## config.mk

```make
export PLATFORM = ihp-sg13g2
export DESIGN_NAME = jedro_1_trap_ctrl
export DESIGN_NICKNAME = d
export VERILOG_FILES = /design/src/rtl/jedro_1_trap_ctrl.sv
export SDC_FILE = /design/constraint.sdc
export NUM_CORES = 1
export LEC_CHECK = 0
export ABC_CLOCK_PERIOD_IN_PS = 1730
export BUFFER_PORTS_ARGS = -buffer_cell sg13g2_buf_2
export CELL_PAD_IN_SITES_DETAIL_PLACEMENT = 1
export CELL_PAD_IN_SITES_GLOBAL_PLACEMENT = 1
export CORE_AREA = 20 20 180 302
export CTS_CLUSTER_DIAMETER = 150
export DETAILED_ROUTE_END_ITERATION = 8
export DIE_AREA = 0 0 200 322
export PLACE_DENSITY_LB_ADDON = 0.1
export SLEW_MARGIN = 20
export SYNTH_ARGS = -nofsm -noshare
export SYNTH_HDL_FRONTEND = slang
export SYNTH_SLANG_ARGS = --single-unit
```

## constraint.sdc

```tcl
create_clock -name clk_i -period 1.73 [get_ports clk_i]
set_input_delay 0.346 -clock clk_i [delete_from_list [all_inputs] [get_ports clk_i]]
set_output_delay 0.346 -clock clk_i [all_outputs]
set_load 0.05 [all_outputs]
```

## src/rtl/jedro_1_trap_ctrl.sv

```systemverilog
// jedro_1_trap_ctrl
//   Trap sequencer for the jedro_1 core. Arbitrates synchronous exceptions,
//   machine interrupts (MEI/MSI/MTI), MRET and WFI, owns the machine trap
//   CSRs and redirects fetch through a jump/ack handshake.
//
// Ports
//   clk_i, rstn_i            clock, asynchronous active-low reset
//   exc_*                    exception request, cause, faulting PC, trap value
//   mret_i, wfi_i, wfi_pc_i  retiring MRET / WFI (and the WFI's PC)
//   next_pc_i/_valid_i       precise PC of next instruction (interrupt mepc)
//   irq_msip/mtip/meip_i     level interrupt pending lines
//   csr_we/addr/wdata_i      software CSR write port (value already resolved)
//   jump_o/jump_addr_o       redirect request to fetch, held until jump_ack_i
//   busy_o, sleep_o          pipeline stall, WFI sleep indication
//   m*_o                     CSR read values
module jedro_1_trap_ctrl #(
   parameter logic [31:0] MTVEC_RESET = 32'h0040_0000,
   parameter bit          VECTORED_EN = 1'b1
) (
   input  logic        clk_i,
   input  logic        rstn_i,
   input  logic        exc_valid_i,
   input  logic [3:0]  exc_cause_i,
   input  logic [31:0] exc_pc_i,
   input  logic [31:0] exc_tval_i,
   input  logic        mret_i,
   input  logic        wfi_i,
   input  logic [31:0] wfi_pc_i,
   input  logic [31:0] next_pc_i,
   input  logic        next_pc_valid_i,
   input  logic        irq_msip_i,
   input  logic        irq_mtip_i,
   input  logic        irq_meip_i,
   input  logic        csr_we_i,
   input  logic [11:0] csr_addr_i,
   input  logic [31:0] csr_wdata_i,
   output logic        jump_o,
   output logic [31:0] jump_addr_o,
   input  logic        jump_ack_i,
   output logic        busy_o,
   output logic        sleep_o,
   output logic [31:0] mstatus_o,
   output logic [31:0] mie_o,
   output logic [31:0] mip_o,
   output logic [31:0] mtvec_o,
   output logic [31:0] mepc_o,
   output logic [31:0] mcause_o,
   output logic [31:0] mtval_o
);

   localparam logic [1:0] ST_IDLE  = 2'd0;
   localparam logic [1:0] ST_JUMP  = 2'd1;
   localparam logic [1:0] ST_SLEEP = 2'd2;

   localparam logic [11:0] CSR_MSTATUS = 12'h300;
   localparam logic [11:0] CSR_MIE     = 12'h304;
   localparam logic [11:0] CSR_MTVEC   = 12'h305;
   localparam logic [11:0] CSR_MEPC    = 12'h341;
   localparam logic [11:0] CSR_MCAUSE  = 12'h342;
   localparam logic [11:0] CSR_MTVAL   = 12'h343;

   localparam logic [31:0] MIE_MASK = 32'h0000_0888;

   logic [1:0]  state_reg, state_next;
   logic [31:0] target_reg, target_next;
   logic        status_mie_reg, status_mie_next;
   logic        status_mpie_reg, status_mpie_next;
   logic [31:0] mie_reg, mie_next;
   logic [29:0] mtvec_base_reg, mtvec_base_next;
   logic [1:0]  mtvec_mode_reg, mtvec_mode_next;
   logic [29:0] mepc_reg, mepc_next;
   logic        mcause_irq_reg, mcause_irq_next;
   logic [3:0]  mcause_code_reg, mcause_code_next;
   logic [31:0] mtval_reg, mtval_next;

   logic [31:0] mip;
   logic [31:0] pending;
   logic [3:0]  irq_code;
   logic [31:0] trap_base;
   logic [31:0] irq_target;
   logic [31:0] wfi_pc_plus4;
   logic        irq_ok;
   logic        mode_legal;
   logic        unused_bits;

   assign mip       = {20'b0, irq_meip_i, 3'b0, irq_mtip_i, 3'b0, irq_msip_i, 3'b0};
   assign pending   = mip & mie_reg;
   assign irq_ok    = status_mie_reg & next_pc_valid_i & (|pending);
   assign trap_base = {mtvec_base_reg, 2'b00};

   // MEI > MSI > MTI
   always_comb begin
      irq_code = 4'd7;
      if (pending[11])
         irq_code = 4'd11;
      else if (pending[3])
         irq_code = 4'd3;
   end

   assign irq_target   = (VECTORED_EN && mtvec_mode_reg == 2'b01) ?
                         trap_base + {26'b0, irq_code, 2'b00} : trap_base;
   assign wfi_pc_plus4 = wfi_pc_i + 32'd4;

   // Reserved or unsupported mode encodings keep the current mode.
   assign mode_legal = (csr_wdata_i[1:0] == 2'b00) ||
                       (VECTORED_EN && csr_wdata_i[1:0] == 2'b01);

   // Low PC bits are never stored in mepc.
   assign unused_bits = ^{exc_pc_i[1:0], next_pc_i[1:0], wfi_pc_plus4[1:0]};

   always_comb begin
      state_next       = state_reg;
      target_next      = target_reg;
      status_mie_next  = status_mie_reg;
      status_mpie_next = status_mpie_reg;
      mie_next         = mie_reg;
      mtvec_base_next  = mtvec_base_reg;
      mtvec_mode_next  = mtvec_mode_reg;
      mepc_next        = mepc_reg;
      mcause_irq_next  = mcause_irq_reg;
      mcause_code_next = mcause_code_reg;
      mtval_next       = mtval_reg;

      // Software writes first; trap-side updates below override the fields
      // they touch and leave the rest of the write in place.
      if (csr_we_i) begin
         case (csr_addr_i)
            CSR_MSTATUS: begin
               status_mie_next  = csr_wdata_i[3];
               status_mpie_next = csr_wdata_i[7];
            end
            CSR_MIE:   mie_next = csr_wdata_i & MIE_MASK;
            CSR_MTVEC: begin
               mtvec_base_next = csr_wdata_i[31:2];
               if (mode_legal)
                  mtvec_mode_next = csr_wdata_i[1:0];
            end
            CSR_MEPC:  mepc_next = csr_wdata_i[31:2];
            CSR_MCAUSE: begin
               mcause_irq_next  = csr_wdata_i[31];
               mcause_code_next = csr_wdata_i[3:0];
            end
            CSR_MTVAL: mtval_next = csr_wdata_i;
            default: ;
         endcase
      end

      case (state_reg)
         ST_IDLE: begin
            if (exc_valid_i) begin
               mepc_next        = exc_pc_i[31:2];
               mcause_irq_next  = 1'b0;
               mcause_code_next = exc_cause_i;
               mtval_next       = exc_tval_i;
               status_mpie_next = status_mie_reg;
               status_mie_next  = 1'b0;
               target_next      = trap_base;
               state_next       = ST_JUMP;
            end else if (irq_ok) begin
               mepc_next        = next_pc_i[31:2];
               mcause_irq_next  = 1'b1;
               mcause_code_next = irq_code;
               mtval_next       = 32'd0;
               status_mpie_next = status_mie_reg;
               status_mie_next  = 1'b0;
               target_next      = irq_target;
               state_next       = ST_JUMP;
            end else if (mret_i) begin
               status_mie_next  = status_mpie_reg;
               status_mpie_next = 1'b1;
               target_next      = {mepc_reg, 2'b00};
               state_next       = ST_JUMP;
            end else if (wfi_i) begin
               state_next = ST_SLEEP;
            end
         end
         ST_JUMP: begin
            if (jump_ack_i)
               state_next = ST_IDLE;
         end
         ST_SLEEP: begin
            // Wake ignores MIE; MIE only decides whether the trap is taken.
            if (|pending) begin
               if (status_mie_reg) begin
                  mepc_next        = wfi_pc_plus4[31:2];
                  mcause_irq_next  = 1'b1;
                  mcause_code_next = irq_code;
                  mtval_next       = 32'd0;
                  status_mpie_next = 1'b1;
                  status_mie_next  = 1'b0;
                  target_next      = irq_target;
                  state_next       = ST_JUMP;
               end else begin
                  state_next = ST_IDLE;
               end
            end
         end
         default: state_next = ST_IDLE;
      endcase
   end

   always_ff @(posedge clk_i or negedge rstn_i) begin
      if (!rstn_i) begin
         state_reg       <= ST_IDLE;
         target_reg      <= 32'd0;
         status_mie_reg  <= 1'b0;
         status_mpie_reg <= 1'b0;
         mie_reg         <= 32'd0;
         mtvec_base_reg  <= MTVEC_RESET[31:2];
         mtvec_mode_reg  <= VECTORED_EN ? MTVEC_RESET[1:0] : 2'b00;
         mepc_reg        <= 30'd0;
         mcause_irq_reg  <= 1'b0;
         mcause_code_reg <= 4'd0;
         mtval_reg       <= 32'd0;
      end else begin
         state_reg       <= state_next;
         target_reg      <= target_next;
         status_mie_reg  <= status_mie_next;
         status_mpie_reg <= status_mpie_next;
         mie_reg         <= mie_next;
         mtvec_base_reg  <= mtvec_base_next;
         mtvec_mode_reg  <= mtvec_mode_next;
         mepc_reg        <= mepc_next;
         mcause_irq_reg  <= mcause_irq_next;
         mcause_code_reg <= mcause_code_next;
         mtval_reg       <= mtval_next;
      end
   end

   assign jump_o      = (state_reg == ST_JUMP);
   assign jump_addr_o = target_reg;
   assign busy_o      = (state_reg != ST_IDLE);
   assign sleep_o     = (state_reg == ST_SLEEP);
   assign mstatus_o   = {24'b0, status_mpie_reg, 3'b0, status_mie_reg, 3'b0};
   assign mie_o       = mie_reg;
   assign mip_o       = mip;
   assign mtvec_o     = {mtvec_base_reg, mtvec_mode_reg};
   assign mepc_o      = {mepc_reg, 2'b00};
   assign mcause_o    = {mcause_irq_reg, 27'b0, mcause_code_reg};
   assign mtval_o     = mtval_reg;

endmodule

```

Word-level counts from Yosys, hierarchy flattened
Cells that the tools add are included.
{"block": "totals", "elab_cells": 103, "output_inout_bits": 259, "inputBits": 187, "regBits": 138}
{"block": "classes", "n_reduce_logical": 11, "muxes": 61, "add_sub_neg": 2, "bitwise": 3, "n_eq_ne": 15}
{"op": "2-to-1 mux 32 bit", "n": 12}
{"op": "2-to-1 mux 30 bit", "n": 6}
{"op": "case mux 32 bit (2 select lines)", "n": 2}
{"op": "== test 12 x 10 -> 1 bit (second input constant)", "n": 6}
{"op": "case mux 30 bit (2 select lines)", "n": 1}
{"op": "adder 32 x 3 -> 32 bit (second input constant)", "n": 1}
{"op": "adder 32 x 6 -> 32 bit", "n": 1}
{"op": "OR reduction 32 bit", "n": 1}
{"op": "2-to-1 mux 4 bit", "n": 7}
{"op": "2-to-1 mux 1 bit", "n": 21}
{"op": "bitwise AND 12 bit", "n": 1}
{"op": "2-to-1 mux 2 bit", "n": 6}
{"op": "case mux 4 bit (2 select lines)", "n": 1}
{"op": "== test 2 x 1 -> 1 bit (second input constant)", "n": 3}
{"op": "inequality test 2 x 1 -> 1 bit (second input constant)", "n": 3}
{"op": "case mux 1 bit (2 select lines)", "n": 3}
{"op": "case mux 2 bit (3 select lines)", "n": 1}
{"op": "AND reduction 3 bit", "n": 2}
{"op": "inequality test 5 bit (second input constant)", "n": 1}
{"op": "zero test 2 bit", "n": 2}
{"op": "inequality test 4 bit (second input constant)", "n": 1}
{"op": "AND reduction 2 bit", "n": 2}
{"op": "AND reduction 4 bit", "n": 1}
{"op": "nonzero test 2 bit", "n": 2}
{"op": "4 further kinds", "n": 5}

Longest topological paths before layout
Gate-level depths: netlist of run 1.
{"block": "depth", "ltp_word": 8, "mapped_depth": 11, "ltp_nobuf": 7}

Worst setup path after synthesis of run 1
OpenSTA, ideal clock, no wires.
{"block": "synth_path", "kind": "register to register", "from": "reg mtvec_base_reg[11]", "to": "reg target_reg[31] (netlist: jump_addr_o[31])", "period_less_slack_ps": 1651, "stages_incl_launch_ff": 10, "setup_slack_ps": 79, "arrival_time_ps": 1513, "path_buffers": 3, "required_time_ps": 1592, "setup_time_ps": 138, "path_cell_list": "dfrbpq_1 buf_8 and3_2 buf_8 and4_1 buf_4 nand4_1 nor3_1 mux2_1 a221oi_1"}
{"block": "synth_via", "elab_chain_cells": 5, "word_cells_on_any_way": 7, "classes_between": "add/sub: 1; mux: 6"}
{"item": "start, declared", "line_no": "69", "source": "logic [29:0] mtvec_base_reg, mtvec_base_next;"}
{"item": "start signal, assigned", "line_no": "209", "source": "mtvec_base_reg <= MTVEC_RESET[31:2];"}
{"item": "start signal, assigned", "line_no": "221", "source": "mtvec_base_reg <= mtvec_base_next;"}
{"item": "adder 32 x 6 -> 32 bit (*)", "line_no": "101", "source": "trap_base + {26'b0, irq_code, 2'b00} : trap_base;"}
{"item": "2-to-1 mux 32 bit (*)", "line_no": "100", "source": "assign irq_target = (VECTORED_EN && mtvec_mode_reg == 2'b01) ?"}
{"item": "2-to-1 mux 32 bit, on equally long branches", "line_no": "184, 159"}
{"item": "2-to-1 mux 32 bit, on equally long branches", "line_no": "183, 150"}
{"item": "case mux 32 bit (2 select lines) (*)", "line_no": "148", "source": "case (state_reg)"}
{"item": "end signal, assigned", "line_no": "217", "source": "target_reg <= target_next;"}
{"item": "end, declared", "line_no": "65", "source": "logic [31:0] target_reg, target_next;"}
Every way passes the cells marked *; elsewhere a longest branch is shown, timed or not. The select of a mux whose other input is x is not followed.
A chain may end at the register's enable or synchronous reset.

Worst setup path in the final report of run 1
{"block": "layout_path", "from": "reg mtvec_base_reg[10]", "to": "reg target_reg[31] (netlist: jump_addr_o[31])"}
The elaborated chain is that of the path after synthesis.

==> results of run 1 <==
how the worst max path moves through the flow:
stage                       start              end  slack, ns  cells after the start
2_1_floorplan  mtvec_base_reg[11]  jump_addr_o[31]       0.08                      9
6_report       mtvec_base_reg[10]  jump_addr_o[31]       0.13                      6
3_5_place_dp           irq_meip_i      mepc_reg[7]      -0.05                     11
4_1_cts         mtvec_base_reg[6]  jump_addr_o[22]       0.11                      7
3_3_place_gp          wfi_pc_i[4]     mepc_reg[24]       0.04                      8
5_1_grt         mtvec_base_reg[8]  jump_addr_o[31]       0.03                      6
power breakdown:
group,switching [µW],internal (µW)
sequential,530,5760
clock,1240,2760
combinational,3770,1870
total,5540,10400
synthesized netlist by cell type:
cell type	n	area [µm²]
buf_1	164	1190
dfrbpq_1	136	6662
mux2_1	114	2068
o21ai_1	82	743.9
nand2_1	69	500.8
inv_1	62	337.5
a22oi_1	58	629.2
nor2_1	56	406.4
buf_2	41	372.0
a221oi_1	39	566.1
nand3_1	34	308.4
nand4_1	31	337.5
and2_1	30	272.2
a21oi_1	23	208.7
xor2_1	23	333.8
nor3_1	18	163.3
nand2b_1	15	136.1
a21o_1	14	177.8
and4_1	14	203.2
buf_4	10	145.2
nor4_1	10	108.9
xnor2_1	10	145.2
and3_1	8	101.6
nor2b_1	8	72.58
buf_8	4	94.35
nor4_2	4	87.09
or2_1	4	36.29
or3_1	4	50.80
or4_1	4	58.06
a21oi_2	3	43.55
nand3b_1	2	25.40
nor2_2	2	21.77
and3_2	1	12.70
buf_16	1	45.36
tielo	1	7.258
per-layer routing:
| metal | up-vias | routed length [µm] | GRT usage, % |
|---|---|---|---|
| Metal1 | 4643 | - | - |
| Metal3 | 195 | 27890 | 20.16 |
| Metal4 | 2 | 1742 | 0.2724 |
| Metal5 | - | 14 | 0 |
| Metal2 | 4471 | 29690 | 28.86 |
what timing repair did:
action / CTS / global route
hold buffers: 0 / 0
setup buffers: 0 / 2
endpoints found under the setup margin: 0 / 4
worst max-delay path, stage by stage, from the launching register on:
cell and delay (ns):
dfrbpq_1 0.18, nand3_1 0.25, nor3_1 0.24, nand4_1 0.20, nor3_1 0.23, mux2_1 0.21, a221oi_1 0.14
final cells by class:
type                       instances  area [µm²]  share of cell area (%)
clock buffer                      49        1504                   6.884
multi-input combinational        680        7822                   35.80
clock inverter                     8       43.55                  0.1993
sequential                       136        6662                   30.49
inverter                          62       337.5                   1.544
timing repair buffer             500        4618                   21.13
tie                              119       863.7                   3.953
metrics by stage:
step / power [µW] / utilization [%]
2_1_floorplan: 9922 / -
3_3_place_gp: 11910 / 45.98
3_5_place_dp: 12000 / 46.00
4_1_cts: 16010 / 49.50
5_1_grt: 16640 / 49.54
6_report: 15940 / 49.54
cell families after synthesis:
logic type | after synthesis
and+or+nand+nor | 314
buffers and inverters | 282
AOI/OAI and AO/OA | 219
DFF | 136
muxes | 114
xor gates and xnor gates | 33
other | 1
==> reports/results.ini, run 1 <==
[outcome]
status=finished, violations left
violations=fanout limit

[hold_path]
min_from=exc_cause_i[1]
min_path_type=input pin to flip-flop
holdPathEnd=mcause_code_reg[1]
hold_depth=3

[finish]
nNetsFinal=1735
mostFrequentLayoutCells=buf_2, dfrbpq_1, tielo
largest_reg_flops=32
area_growth_pct=31.03
final_area_um2=21850
final_layout_size_suffix_gt1_share_pct=28.64
fill_cells=3147
final_common_cell=buf_2
diodes=0
finalNonFillerCells=1554

[place]
portBuffers=320
gp_congestion=0.6253
post-dp-hpwl_mm=49.75
placed_cells=1495
dpl_cell_area_um2=20290
place_ws_ns=-0.05479

[logic_synthesis]
synth-simple-area-share_pct=17.41
synthMuxAreaShare_pct=12.41
synth-seq-area-share_pct=39.96
synthesis.area_um2=16680
synthCells=1099
synth_compound_area_share_pct=14.21
synth.distinct_cells=35
synth_seq_cells=136
synth_xor_area_share_pct=2.873
synth_comb_area_leader=simple AND/OR/NAND/NOR gates
ys_warn_count=1
syn_area_per_cell_um2=15.17

[critical_path]
endpoint_kind=flip-flop
r2r_cells=6
arrival_ns=1.84
r2r-start=mtvec_base_reg[10]
cp.required_ns=1.97
start_kind=flip-flop
rrSetupSlack_ns=0.13
r2r-end=jump_addr_o[31]
worstPathMaxFanout=3
worstSetupPathType=flip-flop to flip-flop

[drt]
drt_wl_total_mm=59.34
drt-wirelength-per-cell_um=38.18
postRouteAntennaNets=0
via_count=9311
first_pass_iters=5
vias_per_cell=5.992
drtIter0Drc=526
route.detailed.drc=0

[clock_network]
cts_htree_levels=5
cts_buffers=49
cts_buffer_depth=3
clockRootBuffer=buf_8
clkTransAtPathRegs_ns=0.03
insertion_delay_ns=0.38
cts_tree=built
clock-sinks=136
ctsResizeCount=0

[global_route]
grt_use_total_pct=12.11
grt_max_degree=17
overflow=0
antenna_found_initial=0
grt_pass1_vias=9952
grt_pass1_wl_mm=83.15

[die]
num_rows=73
tap_cells=0
die_area_um2=64400
io_pins=446
coreArea_um2=44110
die_y_um=322
start_util_pct=37.81
die_w_um=200

[timing]
tightest_slew_ns=0.3288
slew_headroom_pct=86.89
hold_viol=0
period_share_pct=92.64
max_freq_mhz=624.0
tns_ns=0
layout_min_cycle_time_ns=1.603
finalWorstSetupSlack_ns=0.1274
rsz0062_at_grt=no
setup_viol=0
hold_slack_ns=0.1388
finClkSkew_ns=0.01224
slew_viol_final=0
drv_fanout=1

[pwr]
vdd_drop_max_mv=6.581
power.density_nw_per_um2=729.3
p_leak_uw=1.382

[job]
max_cap_viol_count=0

Power figures use the tool's default switching activity.
==> run 2, diff against run 1 <==
HOLD_SLACK_MARGIN = 0.05   (was unset)
PLACE_DENSITY = 0.85   (was unset)
PLACE_DENSITY_LB_ADDON = unset   (was 0.1)
==> reports/results.ini, run 2 (same netlist as run 1, synthesis figures left out) <==
[outcome]
status=finished, violations left
violations=fanout limit

[clock_network]
cts_tree=built
cts_buffers=49
clock-sinks=136
cts_htree_levels=5
clockRootBuffer=buf_8
insertion_delay_ns=0.38
clkTransAtPathRegs_ns=0.03
cts_buffer_depth=3
postCtsSetupBuffers=0

[place]
gp_congestion=0.6393
post-dp-hpwl_mm=51.17
place_ws_ns=0.03267
portBuffers=320

[critical_path]
cp.required_ns=1.99
endpoint_kind=flip-flop
start_kind=flip-flop
worstSetupPathType=flip-flop to flip-flop
arrival_ns=1.87
worstPathMaxFanout=7

[global_route]
grt_max_degree=17
metal4_usage_pct=1.907
use_metal2_pct=30.80
antenna_found_initial=1
busiest_layer=Metal2
use_metal3_pct=18.39
overflow=0
grt_pass1_vias=10060
grt_pass1_wl_mm=85.76
grt_use_total_pct=12.41

[finish]
final_layout_size_suffix_gt1_share_pct=27.94
largest_reg_flops=32
nNetsFinal=1731
area_growth_pct=30.08
final_common_cell=buf_2
mostFrequentLayoutCells=buf_2, dfrbpq_1, buf_1

[timing]
hold_viol=0
rsz0062_at_grt=no
finalWorstSetupSlack_ns=0.1182
slew_headroom_pct=87.07
tightest_slew_ns=0.3243
tns_ns=0
drv_fanout=1
slew_viol_final=0
period_share_pct=93.17
setup_viol=0
finClkSkew_ns=0.01382
max_freq_mhz=620.4
layout_min_cycle_time_ns=1.612

[pwr]
vdd_drop_max_mv=10.11
p_leak_uw=1.380
power.density_nw_per_um2=734.8

[die]
num_rows=73
io_pins=446
tap_cells=0
die_y_um=322
coreArea_um2=44110
die_area_um2=64400
die_w_um=200
start_util_pct=37.81

[drt]
via_count=9912
drtIter0Drc=788
first_pass_iters=7
route.detailed.drc=0
vias_per_cell=6.391
wl_metal3_mm=26.04
wl_metal2_mm=30.10
wl_metal4_mm=5.166
drt-wirelength-per-cell_um=39.53
postRouteAntennaNets=0
drt_wl_total_mm=61.31

[job]
max_cap_viol_count=0

[hold_path]
min_path_type=input pin to flip-flop

run 2: cell count changes in the layout (fill, tap and decap cells not counted), moves of 3 or more:
cell	previous run	this run
buf_1	114	125
buf_8	48	41
buf_2	358	353
buf_4	13	10
run 2: final timing paths:
| kind | start | to | slack [ns] | cells after the start |
|---|---|---|---|---|
| setup / recovery | mtvec_base_reg[2] | jump_addr_o[25] | 0.12 | 7 |
| hold / removal | exc_cause_i[0] | mcause_code_reg[0] | 0.15 | 3 |
| setup reg to reg | mtvec_base_reg[2] | jump_addr_o[25] | 0.12 | 7 |
| hold reg to reg | jump_addr_o[5] | jump_addr_o[5] | 0.28 | 2 |
| max in group asynchronous | rstn_i | status_mie_reg | 0.94 | 3 |
| min in group asynchronous | rstn_i | mtval_o[0] | 0.24 | 1 |
run 2: power by group:
| group | internal [µW] | switching [µW] |
|---|---|---|
| Sequential | 5760 | 520 |
| Clock | 2760 | 1240 |
| Combinational | 1780 | 3880 |
run 2: final cells by class:
class / count / area (µm²)
fillers: 3154 / 22410
multi-input cells: 680 / 7831
flip-flops and latches: 136 / 6662
repair buffers: 496 / 4443
clock buffers: 49 / 1504
tie cells: 119 / 863.7
inverters: 62 / 339.3
clock inverters: 8 / 43.55
diodes: 1 / 5.443
run 2: layer usage:
layer   vias up  part of all wire [%]
Metal2     4796                    49
Metal3      475                    42
Metal4        6                   8.4
Metal1     4635                     -
Metal5        -                 0.011
run 2: repair_timing:
action,in CTS,in global routing
gates resized for setup,1,3
hold buffers,0,0
endpoints found under the setup margin,1,3
run 2: worst max-delay path: stages, from the launching register on:
cell and delay, ns:
dfrbpq_1 0.27, o21ai_1 0.20, a21oi_2 0.17, a21oi_2 0.16, buf_1 0.16, or4_1 0.23, a221oi_1 0.18, mux2_1 0.13
run 2: through the flow:
step           instances  power, µW  area (µm²)  util, %  hold WS, ns
6_report            1551      15940       21690    49.18       0.1540
5_1_grt             1551      16560       21690    49.18       0.1234
4_1_cts             1551      15950       21680    49.16       0.1274
3_5_place_dp        1494      11930       20130    45.65       0.2794
3_3_place_gp        1494      11770       20130    45.65       0.2744
2_1_floorplan       1217       9922       17530        -       0.2797
==> run 3, diff against run 2 <==
ABC_AREA = 1   (was unset)
CORE_AREA = 20 20 179 300   (was 20 20 180 302)
CTS_BUF_LIST = sg13g2_buf_4 sg13g2_buf_8   (was unset)
DIE_AREA = 0 0 199 320   (was 0 0 200 322)
PLACE_DENSITY = 0.86   (was 0.85)
==> reports/results.ini, run 3 <==
[outcome]
status=finished, violations left
violations=fanout limit, setup timing

[pwr]
internal_power_uw=9663
power.switching_uw=5524
pwr-share-seq_pct=40.9
vdd_drop_max_mv=13.16
p_clk_share_pct=21.4
total_power_uw=15190
power.density_nw_per_um2=674.5
combPwrFrac_pct=37.7
p_leak_uw=1.251
power.share.switching_pct=36.37

[timing]
finalWorstSetupSlack_ns=-0.7482
hold_slack_ns=0.1732
tns_ns=-14.72
hold_viol=0
setup_viol=35
max_freq_mhz=403.5
finClkSkew_ns=0.01743
slew_headroom_pct=85.08
period_share_pct=143.2
tightest_slew_ns=0.3740
slew_viol_final=0
drv_fanout=1
layout_min_cycle_time_ns=2.478
rsz0062_at_grt=yes

[critical_path]
slowest_stage=dfrbpq_2
startpoint=mie_o[11]
slowest_delay_ns=0.18
endpoint_kind=flip-flop
arrival_ns=2.67
worstSetupPathType=flip-flop to flip-flop
r2r-start=mie_o[11]
cp.required_ns=1.93
rrSetupSlack_ns=-0.75
r2r_cells=22
cp_cell_sequence=nand2_2 > buf_1 > nor2_1 > inv_1 > nand3_1 > nand4_1 > buf_2 > nor3_2 > nand4_1 > buf_4 > nor3_2 > nand4_1 > nor3_2 > buf_1 > nand4_1 > buf_2 > buf_1 > nor3_2 > buf_1 > o21ai_1 > nand3_1 > nand2_1
worstPathMaxFanout=5
start_kind=flip-flop
r2r-end=jump_addr_o[27]

[logic_synthesis]
synth-seq-area-share_pct=42.59
synth.distinct_cells=31
synthesis.area_um2=15650
ys_warn_count=1
yosysMostFrequentCell=nand2_1
synth.top_cells.by_area=dfrbpq_1, nand2_1, o21ai_1, buf_1, nand3_1
synth_flop_cell=dfrbpq_1
syn_area_per_cell_um2=12.55
synth_top_area_share_pct=42.59
yosysTopAreaCell=dfrbpq_1
synth.top_cells.by_count=nand2_1, buf_1, o21ai_1
synthCells=1247
synth_seq_cells=136

[drt]
via_count=10780
drt_wl_total_mm=63.46
route.detailed.drc=0
postRouteAntennaNets=0
drtIter0Drc=729
vias_per_cell=5.773
drt-wirelength-per-cell_um=33.97
first_pass_iters=5

[die]
coreArea_um2=43710
die_y_um=320
tap_cells=0
start_util_pct=35.79
die_area_um2=63680
num_rows=73
die_w_um=199
io_pins=446

[global_route]
metal4_usage_pct=2.222
grt_max_degree=17
use_metal3_pct=19.86
overflow=0
use_metal2_pct=33.86
grt_pass1_wl_mm=93.67
grt_pass1_vias=11540
antenna_found_initial=0
busiest_layer=Metal2
grt_use_total_pct=13.56

[clock_network]
insertion_delay_ns=0.33
clkTransAtPathRegs_ns=0.03
cts_buffers=49
ctsHoldBuffers=0
cts_htree_levels=5
clockRootBuffer=buf_8
clock-sinks=136
cts_tree=built
cts_buffer_depth=3

[finish]
diodes=0
largest_reg_flops=32
mostFrequentLayoutCells=buf_2, nand2_1, buf_1
nNetsFinal=2048
final_core_util_pct=51.52
fill_cells=3318
final_layout_size_suffix_gt1_share_pct=28.10
area_growth_pct=43.93
final_common_cell=buf_2

[hold_path]
holdPathEnd=mtvec_base_reg[20]
min_path_type=input pin to flip-flop
min_from=csr_wdata_i[22]
hold_depth=2

[job]
max_cap_viol_count=0

[place]
gp_congestion=0.6399
portBuffers=320
post-dp-hpwl_mm=48.82

[run 3: cell types whose count changed after synthesis, sizes merged, moves of 34 or more]
cell and delta:
a22oi -34, mux2 -111, nand2 +225, o21ai +82
inv +63, nand3 +59
[run 3: cells by family (layout without fill, tap and decap cells)]
kind of cell / count (synthesis) / count (layout) / synth area share [%]
xor gates and xnor gates: 10 / 10 / 0.9278
buffers and inverters: 316 / 819 / 13.22
muxes: 3 / 3 / 0.3479
DFF: 136 / 136 / 42.59
and+or+nand+nor: 538 / 538 / 28.09
AOI/OAI and AO/OA: 243 / 243 / 14.78
other: 1 / 119 / 0.04639
[run 3: cell type report]
cell class                      instances  area, µm²  area share [%]
Tie cell                              119      863.7           3.835
Inverter                              125      705.8           3.134
Clock buffer                           49       1156           5.133
Sequential cell                       136       6664           29.59
Multi-Input combinational cell        794       7042           31.27
Timing Repair Buffer                  636       6038           26.81
Clock inverter                          9      48.99          0.2175
[run 3: metal layers]
layer / routed length, µm / vias up / share of wire, %
Metal5: 50 / - / 0.079
Metal4: 5089 / 9 / 8.0
Metal3: 27290 / 486 / 43
Metal2: 31030 / 5108 / 49
Metal1: - / 5181 / -
[run 3: worst max-delay path, delay by kind of cell, from the launching register on]
family | cells | cell delay, ns
flops | 1 | 0.18
buf+inv | 8 | 0.82
compound gates | 1 | 0.06
simple gates | 13 | 1.28
[run 3: worst max-delay path by stage]
| stage | to | slack [ns] |
|---|---|---|
| floorplan | mepc_reg[29] | -0.69 |
| global placement | mepc_reg[27] | -0.70 |
| detailed placement | mepc_reg[26] | -0.86 |
| CTS | jump_addr_o[31] | -0.54 |
| global route | jump_addr_o[27] | -0.98 |
| finish | jump_addr_o[27] | -0.75 |
[run 3: per-stage QoR]
stage          setup WS [ns]  instance area (µm²)  instances
6_report             -0.7482                22520       1868
5_1_grt              -0.9809                22520       1868
4_1_cts              -0.5404                22920       1949
3_5_place_dp         -0.8595                20280       1714
3_3_place_gp         -0.7016                20250       1711
2_1_floorplan        -0.6879                16540       1365
[run 3: what timing repair did]
action                     CTS  global route
cloned                       0             0
resized for setup           32            45
setup buffers              202            36
pin swaps                   22            40
setup endpoints to repair   75            97
[run 3: power by group through the flow]
stage	clock network, µW	logic [µW]	registers, µW
CTS	3210	5610	6220
detailed placement	0	5570	6250
finish	3240	5720	6220
floorplan	0	1950	7710
global route	3420	6110	6320
global placement	0	5430	6220
